[config.mk]
export PLATFORM = ihp-sg13g2
export DESIGN_NAME = cache_mem_arbiter_flat
export DESIGN_NICKNAME = d
export VERILOG_FILES = /design/src/rtl/cache_mem_arbiter_if.sv /design/src/rtl/cache_mem_arbiter.sv /design/src/flat_wrapper.sv
export SDC_FILE = /design/constraint.sdc
export NUM_CORES = 1
export LEC_CHECK = 0
export ABC_AREA = 0
export BUFFER_PORTS_ARGS = -buffer_cell sg13g2_buf_2
export CORE_MARGIN = 20
export CORE_UTILIZATION = 31
export CTS_BUF_LIST = sg13g2_buf_4 sg13g2_buf_8
export CTS_CLUSTER_DIAMETER = 200
export DETAILED_ROUTE_END_ITERATION = 10
export HOLD_SLACK_MARGIN = 0.12
export PLACE_DENSITY_LB_ADDON = 0.05
export SETUP_SLACK_MARGIN = 0.05
export SLEW_MARGIN = 15
export SYNTH_ARGS = -nofsm -noshare
export SYNTH_HDL_FRONTEND = slang
export SYNTH_SLANG_ARGS = --single-unit
[constraint.sdc]
create_clock -name clk -period 1.34 [get_ports clk]
set_input_delay 0.268 -clock clk [delete_from_list [all_inputs] [get_ports clk]]
set_output_delay 0.268 -clock clk [all_outputs]
set_load 0.1 [all_outputs]
[src/rtl/cache_mem_arbiter_if.sv]
// Bus bundle between the two cache miss paths, the shared memory port and the arbiter.
// The master modport is the arbiter's view; the slave modport is the caches/memory view.
interface cache_mem_arbiter_if #(
    parameter int unsigned WORD_SIZE  = 16,
    parameter int unsigned LINE_WORDS = 4,
    parameter int unsigned CNT_W      = 16
);
    localparam int unsigned LINE_SIZE = WORD_SIZE * LINE_WORDS;

    // I-cache line-fill path
    logic                 i_req;
    logic [WORD_SIZE-1:0] i_addr;
    logic                 i_done;
    logic [LINE_SIZE-1:0] i_line;

    // D-cache fill / write-through path
    logic                 d_req;
    logic                 d_we;
    logic [WORD_SIZE-1:0] d_addr;
    logic [WORD_SIZE-1:0] d_wdata;
    logic                 d_done;
    logic [LINE_SIZE-1:0] d_line;

    // Shared memory port
    logic                 mem_read;
    logic                 mem_write;
    logic [WORD_SIZE-1:0] mem_addr;
    logic [WORD_SIZE-1:0] mem_wdata;
    logic [LINE_SIZE-1:0] mem_rdata;
    logic                 mem_ready;

    // Service counters
    logic [CNT_W-1:0]     i_count;
    logic [CNT_W-1:0]     d_count;

    modport master (
        input  i_req, i_addr, d_req, d_we, d_addr, d_wdata, mem_rdata, mem_ready,
        output i_done, i_line, d_done, d_line, mem_read, mem_write, mem_addr, mem_wdata,
               i_count, d_count
    );

    modport slave (
        output i_req, i_addr, d_req, d_we, d_addr, d_wdata, mem_rdata, mem_ready,
        input  i_done, i_line, d_done, d_line, mem_read, mem_write, mem_addr, mem_wdata,
               i_count, d_count
    );
endinterface

[src/rtl/cache_mem_arbiter.sv]
// Round-robin arbiter sharing one memory port between I-cache fills and D-cache fills/writes.
// One transaction at a time: IDLE grants, BUSY holds the memory op until mem_ready, DONE pulses
// the granted port's done for one cycle. All outputs are registered.
module cache_mem_arbiter #(
    parameter int unsigned WORD_SIZE  = 16,
    parameter int unsigned LINE_WORDS = 4,
    parameter int unsigned CNT_W      = 16
) (
    input  logic                 clk,
    input  logic                 reset_n,
    cache_mem_arbiter_if.master  bus
);
    localparam int unsigned LINE_SIZE = WORD_SIZE * LINE_WORDS;
    // Word-offset bits within a line; cleared to form the line base address for fills.
    localparam logic [WORD_SIZE-1:0] LINE_MASK = WORD_SIZE'(LINE_WORDS - 1);
    localparam logic PORT_I = 1'b0;
    localparam logic PORT_D = 1'b1;

    typedef enum logic [1:0] {StIdle, StBusy, StDone} state_e;

    state_e               state_q, state_d;
    logic                 last_grant_q, last_grant_d;
    logic                 port_q, port_d;
    logic                 we_q, we_d;
    logic                 mem_read_q, mem_read_d;
    logic                 mem_write_q, mem_write_d;
    logic [WORD_SIZE-1:0] mem_addr_q, mem_addr_d;
    logic [WORD_SIZE-1:0] mem_wdata_q, mem_wdata_d;
    logic                 i_done_q, i_done_d;
    logic                 d_done_q, d_done_d;
    logic [LINE_SIZE-1:0] i_line_q, i_line_d;
    logic [LINE_SIZE-1:0] d_line_q, d_line_d;
    logic [CNT_W-1:0]     i_count_q, i_count_d;
    logic [CNT_W-1:0]     d_count_q, d_count_d;
    logic [WORD_SIZE-1:0] req_addr;

    // Next-state and registered-output logic for the IDLE/BUSY/DONE sequencer.
    always_comb begin
        state_d      = state_q;
        last_grant_d = last_grant_q;
        port_d       = port_q;
        we_d         = we_q;
        mem_read_d   = mem_read_q;
        mem_write_d  = mem_write_q;
        mem_addr_d   = mem_addr_q;
        mem_wdata_d  = mem_wdata_q;
        i_done_d     = 1'b0;
        d_done_d     = 1'b0;
        i_line_d     = i_line_q;
        d_line_d     = d_line_q;
        i_count_d    = i_count_q;
        d_count_d    = d_count_q;
        req_addr     = '0;

        case (state_q)
            StIdle: begin
                if (bus.i_req || bus.d_req) begin
                    // Contention goes to the port that was not served last.
                    port_d       = (bus.i_req && bus.d_req) ? ~last_grant_q : bus.d_req;
                    we_d         = (port_d == PORT_D) && bus.d_we;
                    req_addr     = (port_d == PORT_D) ? bus.d_addr : bus.i_addr;
                    mem_addr_d   = we_d ? req_addr : (req_addr & ~LINE_MASK);
                    mem_wdata_d  = bus.d_wdata;
                    mem_read_d   = ~we_d;
                    mem_write_d  = we_d;
                    last_grant_d = port_d;
                    state_d      = StBusy;
                end
            end
            StBusy: begin
                if (bus.mem_ready) begin
                    mem_read_d  = 1'b0;
                    mem_write_d = 1'b0;
                    if (port_q == PORT_D) begin
                        d_done_d  = 1'b1;
                        d_count_d = d_count_q + CNT_W'(1);
                        if (!we_q) begin
                            d_line_d = bus.mem_rdata;
                        end
                    end else begin
                        i_done_d  = 1'b1;
                        i_count_d = i_count_q + CNT_W'(1);
                        i_line_d  = bus.mem_rdata;
                    end
                    state_d = StDone;
                end
            end
            StDone: begin
                state_d = StIdle;
            end
            default: begin
                state_d = StIdle;
            end
        endcase
    end

    // State and output registers; reset abandons any in-flight transaction.
    always_ff @(posedge clk or negedge reset_n) begin
        if (!reset_n) begin
            state_q      <= StIdle;
            last_grant_q <= PORT_I;
            port_q       <= PORT_I;
            we_q         <= 1'b0;
            mem_read_q   <= 1'b0;
            mem_write_q  <= 1'b0;
            mem_addr_q   <= '0;
            mem_wdata_q  <= '0;
            i_done_q     <= 1'b0;
            d_done_q     <= 1'b0;
            i_line_q     <= '0;
            d_line_q     <= '0;
            i_count_q    <= '0;
            d_count_q    <= '0;
        end else begin
            state_q      <= state_d;
            last_grant_q <= last_grant_d;
            port_q       <= port_d;
            we_q         <= we_d;
            mem_read_q   <= mem_read_d;
            mem_write_q  <= mem_write_d;
            mem_addr_q   <= mem_addr_d;
            mem_wdata_q  <= mem_wdata_d;
            i_done_q     <= i_done_d;
            d_done_q     <= d_done_d;
            i_line_q     <= i_line_d;
            d_line_q     <= d_line_d;
            i_count_q    <= i_count_d;
            d_count_q    <= d_count_d;
        end
    end

    assign bus.mem_read  = mem_read_q;
    assign bus.mem_write = mem_write_q;
    assign bus.mem_addr  = mem_addr_q;
    assign bus.mem_wdata = mem_wdata_q;
    assign bus.i_done    = i_done_q;
    assign bus.d_done    = d_done_q;
    assign bus.i_line    = i_line_q;
    assign bus.d_line    = d_line_q;
    assign bus.i_count   = i_count_q;
    assign bus.d_count   = d_count_q;
endmodule
[src/flat_wrapper.sv]
// flat-port wrapper written by rule: the top's interface ports become plain ports
module cache_mem_arbiter_flat 
#(
    parameter int unsigned WORD_SIZE  = 16,
    parameter int unsigned LINE_WORDS = 4,
    parameter int unsigned CNT_W      = 16
)
  (clk, reset_n, bus_i_req, bus_i_addr, bus_d_req, bus_d_we, bus_d_addr, bus_d_wdata, bus_mem_rdata, bus_mem_ready, bus_i_done, bus_i_line, bus_d_done, bus_d_line, bus_mem_read, bus_mem_write, bus_mem_addr, bus_mem_wdata, bus_i_count, bus_d_count);
  cache_mem_arbiter_if #(.WORD_SIZE(WORD_SIZE), .LINE_WORDS(LINE_WORDS), .CNT_W(CNT_W)) bus_i ();
  input  logic clk;
  input  logic reset_n;
  input wire logic [$bits(bus_i.i_req)-1:0] bus_i_req;
  input wire logic [$bits(bus_i.i_addr)-1:0] bus_i_addr;
  input wire logic [$bits(bus_i.d_req)-1:0] bus_d_req;
  input wire logic [$bits(bus_i.d_we)-1:0] bus_d_we;
  input wire logic [$bits(bus_i.d_addr)-1:0] bus_d_addr;
  input wire logic [$bits(bus_i.d_wdata)-1:0] bus_d_wdata;
  input wire logic [$bits(bus_i.mem_rdata)-1:0] bus_mem_rdata;
  input wire logic [$bits(bus_i.mem_ready)-1:0] bus_mem_ready;
  output wire logic [$bits(bus_i.i_done)-1:0] bus_i_done;
  output wire logic [$bits(bus_i.i_line)-1:0] bus_i_line;
  output wire logic [$bits(bus_i.d_done)-1:0] bus_d_done;
  output wire logic [$bits(bus_i.d_line)-1:0] bus_d_line;
  output wire logic [$bits(bus_i.mem_read)-1:0] bus_mem_read;
  output wire logic [$bits(bus_i.mem_write)-1:0] bus_mem_write;
  output wire logic [$bits(bus_i.mem_addr)-1:0] bus_mem_addr;
  output wire logic [$bits(bus_i.mem_wdata)-1:0] bus_mem_wdata;
  output wire logic [$bits(bus_i.i_count)-1:0] bus_i_count;
  output wire logic [$bits(bus_i.d_count)-1:0] bus_d_count;
  assign bus_i.i_req = bus_i_req;
  assign bus_i.i_addr = bus_i_addr;
  assign bus_i.d_req = bus_d_req;
  assign bus_i.d_we = bus_d_we;
  assign bus_i.d_addr = bus_d_addr;
  assign bus_i.d_wdata = bus_d_wdata;
  assign bus_i.mem_rdata = bus_mem_rdata;
  assign bus_i.mem_ready = bus_mem_ready;
  assign bus_i_done = bus_i.i_done;
  assign bus_i_line = bus_i.i_line;
  assign bus_d_done = bus_i.d_done;
  assign bus_d_line = bus_i.d_line;
  assign bus_mem_read = bus_i.mem_read;
  assign bus_mem_write = bus_i.mem_write;
  assign bus_mem_addr = bus_i.mem_addr;
  assign bus_mem_wdata = bus_i.mem_wdata;
  assign bus_i_count = bus_i.i_count;
  assign bus_d_count = bus_i.d_count;
  cache_mem_arbiter #(.WORD_SIZE(WORD_SIZE), .LINE_WORDS(LINE_WORDS), .CNT_W(CNT_W)) u_core (.clk(clk), .reset_n(reset_n), .bus(bus_i));
endmodule
Yosys cells after proc, flatten, opt, wreduce, memory -nomap -nowiden
Cells that the tools add are included.
W data, S select, Z words.
- $add $sub $neg: 2
- multiply operators: 0
- divide/modulo/power cells: 0
- $lt $le $gt $ge: 0
- eq/ne operators: 3
- shift-type cells: 0
- multiplexer cells: 17
- bitwise logic cells: 3
- reduce and logical (&&, ||, !) cells: 11
- operator list (kind ; number):
    $add A16 B1 Y16 const B ; 2
    $mux W16 ; 1
    $mux W1 ; 10
    $reduce_and A3 Y1 ; 3
    $mux W2 ; 3
    $pmux W1 S2 ; 2
    $pmux W2 S2 ; 1
    $reduce_and A2 Y1 ; 2
    $reduce_and A4 Y1 ; 1
    $not A1 Y1 ; 3
    $eq A2 B1 Y1 const B ; 1
    $logic_and A1 B1 Y1 ; 2
    $logic_not A2 Y1 ; 1
    $ne A2 B1 Y1 const B ; 1
    $ne A2 B2 Y1 const B ; 1
    $reduce_bool A2 Y1 ; 1
    $logic_or A1 B1 Y1 ; 1
- register bits after elaboration: 200
- latch bits: 0
- bits in writable memories: 0
- memory bits (read-only): 0
- input bits: 118
- output and inout port bits: 196
- word-level logic and storage cells: 49
- memories kept: 0

Depth between registers and ports, before layout
Gate-level depths: netlist of the first run.
- depth after elaboration: 6
- gate-level depth with buffers: 6

Worst setup path after synthesis of the first run
Ideal clock, no wire load.
- path kind: flip-flop to flip-flop
- start point: register u_core.d_count_q[3] (netlist: u_core.bus.d_count[3])
- end point: register u_core.d_count_q[15] (netlist: u_core.bus.d_count[15])
- setup time: 0.137 ns
- arrival time: 1.294 ns
- data required time: 1.203 ns
- setup slack: -0.091 ns
- stages on the path, launching flop included: 7
- clock period less this slack: 1.431 ns
- path through: dfrbpq_1 > and3_1 > buf_1 > and4_1 > buf_1 > nand4_1 > xnor2_1
- longest elaborated chain between the ends: 1
- RTL lines (what ; line ; source):
    start, declared ; cache_mem_arbiter.sv:34 ; logic [CNT_W-1:0] d_count_q, d_count_d;
    start signal, assigned ; cache_mem_arbiter.sv:128 ; d_count_q <= d_count_d;
    $add A16 B1 Y16 ; cache_mem_arbiter.sv:76 ; d_count_d = d_count_q + CNT_W'(1);
No other way between the ends.
A chain may end at the register's enable or synchronous reset.

Worst setup path in the final report of the first run
- start point: register u_core.state_q[1]
- end point: register u_core.i_line_q[21] (netlist: u_core.bus.i_line[21])
- longest elaborated chain between the ends: 2
- RTL lines (what ; line ; source):
    start, declared ; cache_mem_arbiter.sv:21 ; state_e state_q, state_d;
    start signal, assigned ; cache_mem_arbiter.sv:100 ; state_q <= StIdle;
    start signal, assigned ; cache_mem_arbiter.sv:115 ; state_q <= state_d;
    $eq A2 B1 Y1 ; cache_mem_arbiter.sv:55 ; case (state_q)
    $reduce_and A3 Y1 (no source line) ; -- ;
    end signal, assigned ; cache_mem_arbiter.sv:125 ; i_line_q <= i_line_d;
    end, declared ; cache_mem_arbiter.sv:31 ; logic [LINE_SIZE-1:0] i_line_q, i_line_d;
No other way between the ends.

==> results of run 1 <==
==> cell usage in the layout, fill, tap and decap left out, types with 2 or more instances in the layout <==
cell / n
dlygate4sd3_1: 5
nand4_1: 5
and2_1: 3
buf_2: 337
xor2_1: 5
mux2_1: 172
and4_1: 3
and3_1: 3
o21ai_1: 6
nand3_1: 11
nor2_1: 6
nand2b_1: 2
inv_1: 16
buf_1: 42
nand3b_1: 2
buf_4: 6
dfrbpq_1: 187
nor4_2: 3
xnor2_1: 27
nand2_1: 19
buf_8: 69
dfrbpq_2: 13
==> per-layer routing <==
layer / up-vias / share of wire / wire length, µm
Metal5: - / 0 / 0
Metal4: 0 / 0.0064 / 219
Metal3: 12 / 0.50 / 16900
Metal2: 2463 / 0.49 / 16800
Metal1: 2813 / - / -
==> sequential cells by signal (all words and copies together) (netlist names), 2 cells and up <==
| name | cells |
|---|---|
| u_core.bus.i_count | 16 |
| u_core.bus.d_line | 64 |
| u_core.bus.i_line | 64 |
| u_core.bus.mem_wdata | 16 |
| u_core.bus.mem_addr | 16 |
| u_core.state_q | 2 |
| u_core.bus.d_count | 16 |
==> critical path: stages, from the launching register on <==
cell	delay [ps]
dfrbpq_1	180
nand3b_1	150
buf_1	100
nor2_1	110
buf_8	120
buf_2	110
buf_8	100
mux2_1	160
==> cell families after synthesis <==
family | synth area share
xor gates and xnor gates | 0.0324
buffers and inverters | 0.0219
AOI/OAI and AO/OA | 0.00531
muxes | 0.217
and+or+nand+nor | 0.0405
DFF | 0.683
==> repair_timing <==
item,in CTS,in global routing
endpoints found under the hold margin,1,4
setup endpoints to repair,0,80
setup buffers,0,5
gates resized for setup,0,3
hold buffers,1,4
==> final timing paths <==
check	start	to
setup / recovery	u_core.state_q[1]	u_core.bus.i_line[21]
hold / removal	bus_d_addr[1]	u_core.bus.mem_addr[1]
setup reg to reg	u_core.state_q[1]	u_core.bus.i_line[21]
hold reg to reg	u_core.bus.d_count[15]	u_core.bus.d_count[15]
max in group asynchronous	reset_n	u_core.bus.i_line[56]
min in group asynchronous	reset_n	u_core.bus.mem_wdata[14]
==> final cells by class <==
class | instances | area share
Clock buffer | 49 | 0.0598
Sequential cell | 200 | 0.508
Clock inverter | 9 | 0.00254
Inverter | 7 | 0.00197
Timing Repair Buffer | 410 | 0.207
Multi-Input combinational cell | 272 | 0.220
==> stage by stage <==
stage / hold slack (ps) / utilization / cells
2_1_floorplan: 263 / - / 507
3_3_place_gp: 271 / 0.396 / 879
3_5_place_dp: 276 / 0.396 / 879
4_1_cts: 124 / 0.423 / 938
5_1_grt: 120 / 0.425 / 947
6_report: 146 / 0.425 / 947
==> power by group through the flow <==
stage	clock (µW)	sequential [µW]	combinational, µW
after global routing	4730	12900	14500
after CTS	4480	12700	14100
after detailed placement	0	12800	14100
after floorplan	0	21200	2320
final	4370	12700	14000
after global placement	0	12700	14100
==> flow_summary_export.csv, run 1 <==
group,metric,value,unit
yosys,netlist_instances,507,
yosys,ys_seq_area_frac,0.683,
global_routing,grt_antenna_before_repair,0,
flow_run,drv_cap,0,
global_routing,grt_pass1_wl,49800,µm
layout,fin_nets,1058,
placement,placed_cell_area,0.0180,mm²
die,die_y,255,µm
routing,drc_errors,0,
die,core,0.0454,mm²
yosys,synth-main-ff-cell,"dfrbpq_1",
pwr,totalPowerFinal,31000,µW
yosys,synth_most_common_cell,"dfrbpq_1",
layout,regArea,0.00982,mm²
sta,period_needed,1170,ps
pwr,p_sw_frac,0.426,
routing,route.vias.total,5288,
die,die_area,0.0651,mm²
die,taps,0,
cts,cts.sinks,200,
sta,tightestPinTransition,235,ps
sta,setup_viol,0,
yosys,netlist.area_leader.share,0.683,
routing,antenna_left,0,
global_routing,grt_use_metal3,0.123,
layout,fillers,2653,
routing,drt_iter0_drc,137,
pwr,power.density,1610,mW/mm²
cts,cts_tree,"done",
routing,viasPerCell,5.58,
placement,dp.final_hpwl,27600,µm
pwr,vdd_ir_drop_max,0.0156,V
die,pin_count,314,
critical_path,crit_required,1520,ps
yosys,syn-num-nets,625,
pwr,p_leak,1.79,µW
cts,clk_pin_slew,30,ps
global_routing,use_metal2,0.153,
critical_path,worstSetupEndpointType,"flip-flop",
critical_path,start_kind,"flip-flop",
critical_path,worstPathArrival,1350,ps
worst_hold_path,whs_path_depth,3,
cts,numCtsBuffers,49,
routing,routed_wl,34000,µm
yosys,synth_area,0.0144,mm²
global_routing,grt_max_degree,17,
yosys,ys_ff_latch,200,
global_routing,grt_usage,0.0684,
worst_hold_path,hp-class,"input pin to flip-flop",
yosys,ys_types,24,
placement,portBuffers,311,
global_routing,grt_pass1_vias,6267,
critical_path,path_class,"flip-flop to flip-flop",
critical_path,critPathMaxFanout,8,
outcome,violations,"fanout limit",
pwr,power_frac_seq,0.408,
yosys,yosysWarnings,1,
sta,hold_viol,0,
die,chipWidth,255,µm
placement,place_ws,-59.8,ps
layout,diodes,0,
die,rows,56,
sta,max-slew-margin-rel,0.906,
critical_path,r2r_cells,7,
yosys,postSynthAreaPerCell,28.3,µm²
sta,setup_slack,172,ps
critical_path,regToRegSetupSlack,170,ps
pwr,p_comb_frac,0.452,
global_routing,top_usage_layer,"Metal2",
layout,design_area,0.0193,mm²
sta,fmax,0.856,GHz
sta,rsz0062_at_grt,"no",
pwr,internal_power,17800,µW
routing,first_pass_iters,4,
sta,drv_fanout,1,
routing,wl_per_cell,35.9,µm
placement,gp_congestion,0.601,
layout,multiInputGateArea,0.00425,mm²
pwr,clkPwrFrac,0.141,
global_routing,grt_overflow,0,
cts,root_buffer,"buf_8",
sta,setup_tns,0,ps
yosys,yosys.area.top_type,"dfrbpq_1",
sta,fin_worst_skew,6.35,ps
global_routing,grt_use_metal4,0.000734,
layout,syn2layout_area_growth,34.6,%
layout,drive_above_1_share,0.453,
cts,clock_path_buffers,3,
outcome,status,"complete, but fails checks",
die,initial_core_util,0.316,
yosys,synth_commonest_cells,"dfrbpq_1 (200), mux2_1 (172), xnor2_1 (27)",
cts,cts_max_level,5,
sta,drv_slew,0,
yosys,synth.area.top_cells,"dfrbpq_1 (68%), mux2_1 (22%), xnor2_1 (2.7%)",
pwr,p_sw,13200,µW
cts,clock_latency,300,ps
sta,final.period_utilization,0.871,
Power figures use the tool's default switching activity.
==> run 2: changes to the inputs <==
Clock period 1.34 ns to 1.4 ns, I/O delays scaled along.
==> run 2 against run 1 <==
First-iteration DRC count grew 8.0%. Utilization fell by 0.58 points. Count of clock-buffer cells in the layout stayed put. Via count fell by 0.11%. Total power fell by 4.4%. Register-to-register slack worse by 40 ps. Setup slack lost 37 ps. Worst hold slack better by 0.88 ps. Sequential power fell by 5%. The flow still finishes with violations (fanout limit). Non-clock buffer count shrank 18. Combinational power fell by 4%.
==> flow_summary_export.csv, run 2 (synthesis gave the netlist of run 1 again) <==
group,metric,value,unit
layout,drive_above_1_share,0.441,
sta,drv_slew,0,
pwr,p_sw_frac,0.427,
die,rows,56,
global_routing,grt_pass1_vias,6184,
sta,fmax,0.791,GHz
pwr,internal_power,17000,µW
die,initial_core_util,0.316,
placement,dp.final_hpwl,27800,µm
worst_hold_path,whs_path_depth,3,
placement,gp_congestion,0.588,
layout,regArea,0.00981,mm²
sta,fin_worst_skew,4.75,ps
worst_hold_path,hp-class,"input pin to flip-flop",
cts,cts_setup_buffers,0,
layout,final_cell_mix,"buf_2 (327), dfrbpq_1 (194), mux2_1 (172)",
critical_path,crit_start,"u_core.state_q[0]",
die,taps,0,
global_routing,grt_usage,0.0693,
pwr,power_frac_seq,0.408,
cts,root_buffer,"buf_8",
layout,final_common_cell,"buf_2",
sta,setup_viol,0,
sta,max-slew-margin-rel,0.870,
global_routing,grt_max_degree,17,
die,die_y,255,µm
critical_path,crit_required,1580,ps
cts,clock_latency,300,ps
die,die_area,0.0651,mm²
global_routing,grt_pass1_wl,50000,µm
placement,portBuffers,311,
critical_path,critPathMaxFanout,8,
pwr,p_leak,1.79,µW
layout,fillers,2699,
pwr,vdd_ir_drop_max,0.0196,V
cts,clock_path_buffers,3,
sta,hold_viol,0,
sta,rsz0062_at_grt,"yes",
routing,wl_per_cell,37.0,µm
cts,cts.sinks,200,
sta,final.period_utilization,0.903,
routing,drt_iter0_drc,148,
pwr,p_comb_frac,0.450,
die,pin_count,314,
pwr,totalPowerFinal,29700,µW
critical_path,rr_startpoint,"u_core.state_q[0]",
routing,drc_errors,0,
layout,diodes,0,
layout,fin_nets,1040,
pwr,p_sw,12700,µW
routing,routed_wl,34400,µm
placement,placed_cell_area,0.0178,mm²
outcome,status,"complete, but fails checks",
outcome,violations,"fanout limit",
critical_path,worstSetupEndpointType,"flip-flop",
cts,clk_pin_slew,30,ps
layout,multiInputGateArea,0.00425,mm²
pwr,power.density,1560,mW/mm²
routing,route.vias.total,5282,
cts,numCtsBuffers,49,
die,core,0.0454,mm²
flow_run,drv_cap,0,
layout,syn2layout_area_growth,32.8,%
global_routing,grt_antenna_before_repair,0,
sta,period_needed,1260,ps
critical_path,worstPathArrival,1450,ps
cts,cts_tree,"done",
sta,drv_fanout,1,
routing,first_pass_iters,4,
global_routing,grt_overflow,0,
pwr,clkPwrFrac,0.142,
sta,tightestPinTransition,325,ps
sta,whs,147,ps
worst_hold_path,min_from,"bus_d_addr[0]",
routing,antenna_left,0,
critical_path,start_kind,"flip-flop",
critical_path,r2r_cells,7,
layout,design_area,0.0191,mm²
routing,viasPerCell,5.69,
die,chipWidth,255,µm
critical_path,path_class,"flip-flop to flip-flop",
cts,cts_max_level,5,
-- run 2: area by class of cell --
type / count / area share
repair buffers: 392 / 0.197
multi-input cells: 272 / 0.223
clock inverters: 9 / 0.00257
inverters: 7 / 0.00200
clock buffers: 49 / 0.0607
flip-flops and latches: 200 / 0.515
-- run 2: stage by stage --
stage / setup TNS [ps] / cells / worst slack, ps / util
floorplan: 0 / 507 / 57.8 / -
global route: 0 / 929 / 30.4 / 0.420
finish: 0 / 929 / 136 / 0.420
detailed placement: -52.2 / 870 / -14.3 / 0.392
global placement: -18.0 / 870 / -4.37 / 0.392
CTS: 0 / 929 / 123 / 0.419
-- run 2: timing repair --
item	CTS	global route
gates resized for setup	0	2
endpoints found under the hold margin	1	0
endpoints found under the setup margin	0	38
hold buffers	1	0
-- run 2: per-layer routing --
metal	global-route usage	up-vias	wire length [µm]	share of wire
Metal1	-	2768	-	-
Metal2	0.160	2478	17300	0.50
Metal3	0.121	36	16900	0.49
Metal4	0	0	125	0.0036
Metal5	0	-	0	0
-- run 2: worst max-delay path, cell delays in order (launching register included) --
cell      delay [ps]
dfrbpq_1         200
nand3b_1         140
buf_2            170
nor4_2           200
buf_8            130
buf_1             90
nand3_1          100
xnor2_1          100
-- run 2: worst paths after layout --
check	to	slack (ps)
worst min-delay path	u_core.bus.mem_addr[0]	150
max in group asynchronous	u_core.bus.d_line[18]	710
worst max-delay path	u_core.bus.i_count[7]	140
worst min register to register	u_core.bus.d_count[15]	280
min in group asynchronous	u_core.we_q	270
worst max register to register	u_core.bus.i_count[7]	140
-- run 2: power by group through the flow --
| stage | combinational (µW) | clock (µW) | sequential, µW |
|---|---|---|---|
| floorplan | 2220 | 0 | 20200 |
| global placement | 13400 | 0 | 12100 |
| detailed placement | 13500 | 0 | 12200 |
| CTS | 13500 | 4300 | 12100 |
| global route | 13800 | 4540 | 12300 |
| finish | 13400 | 4210 | 12100 |
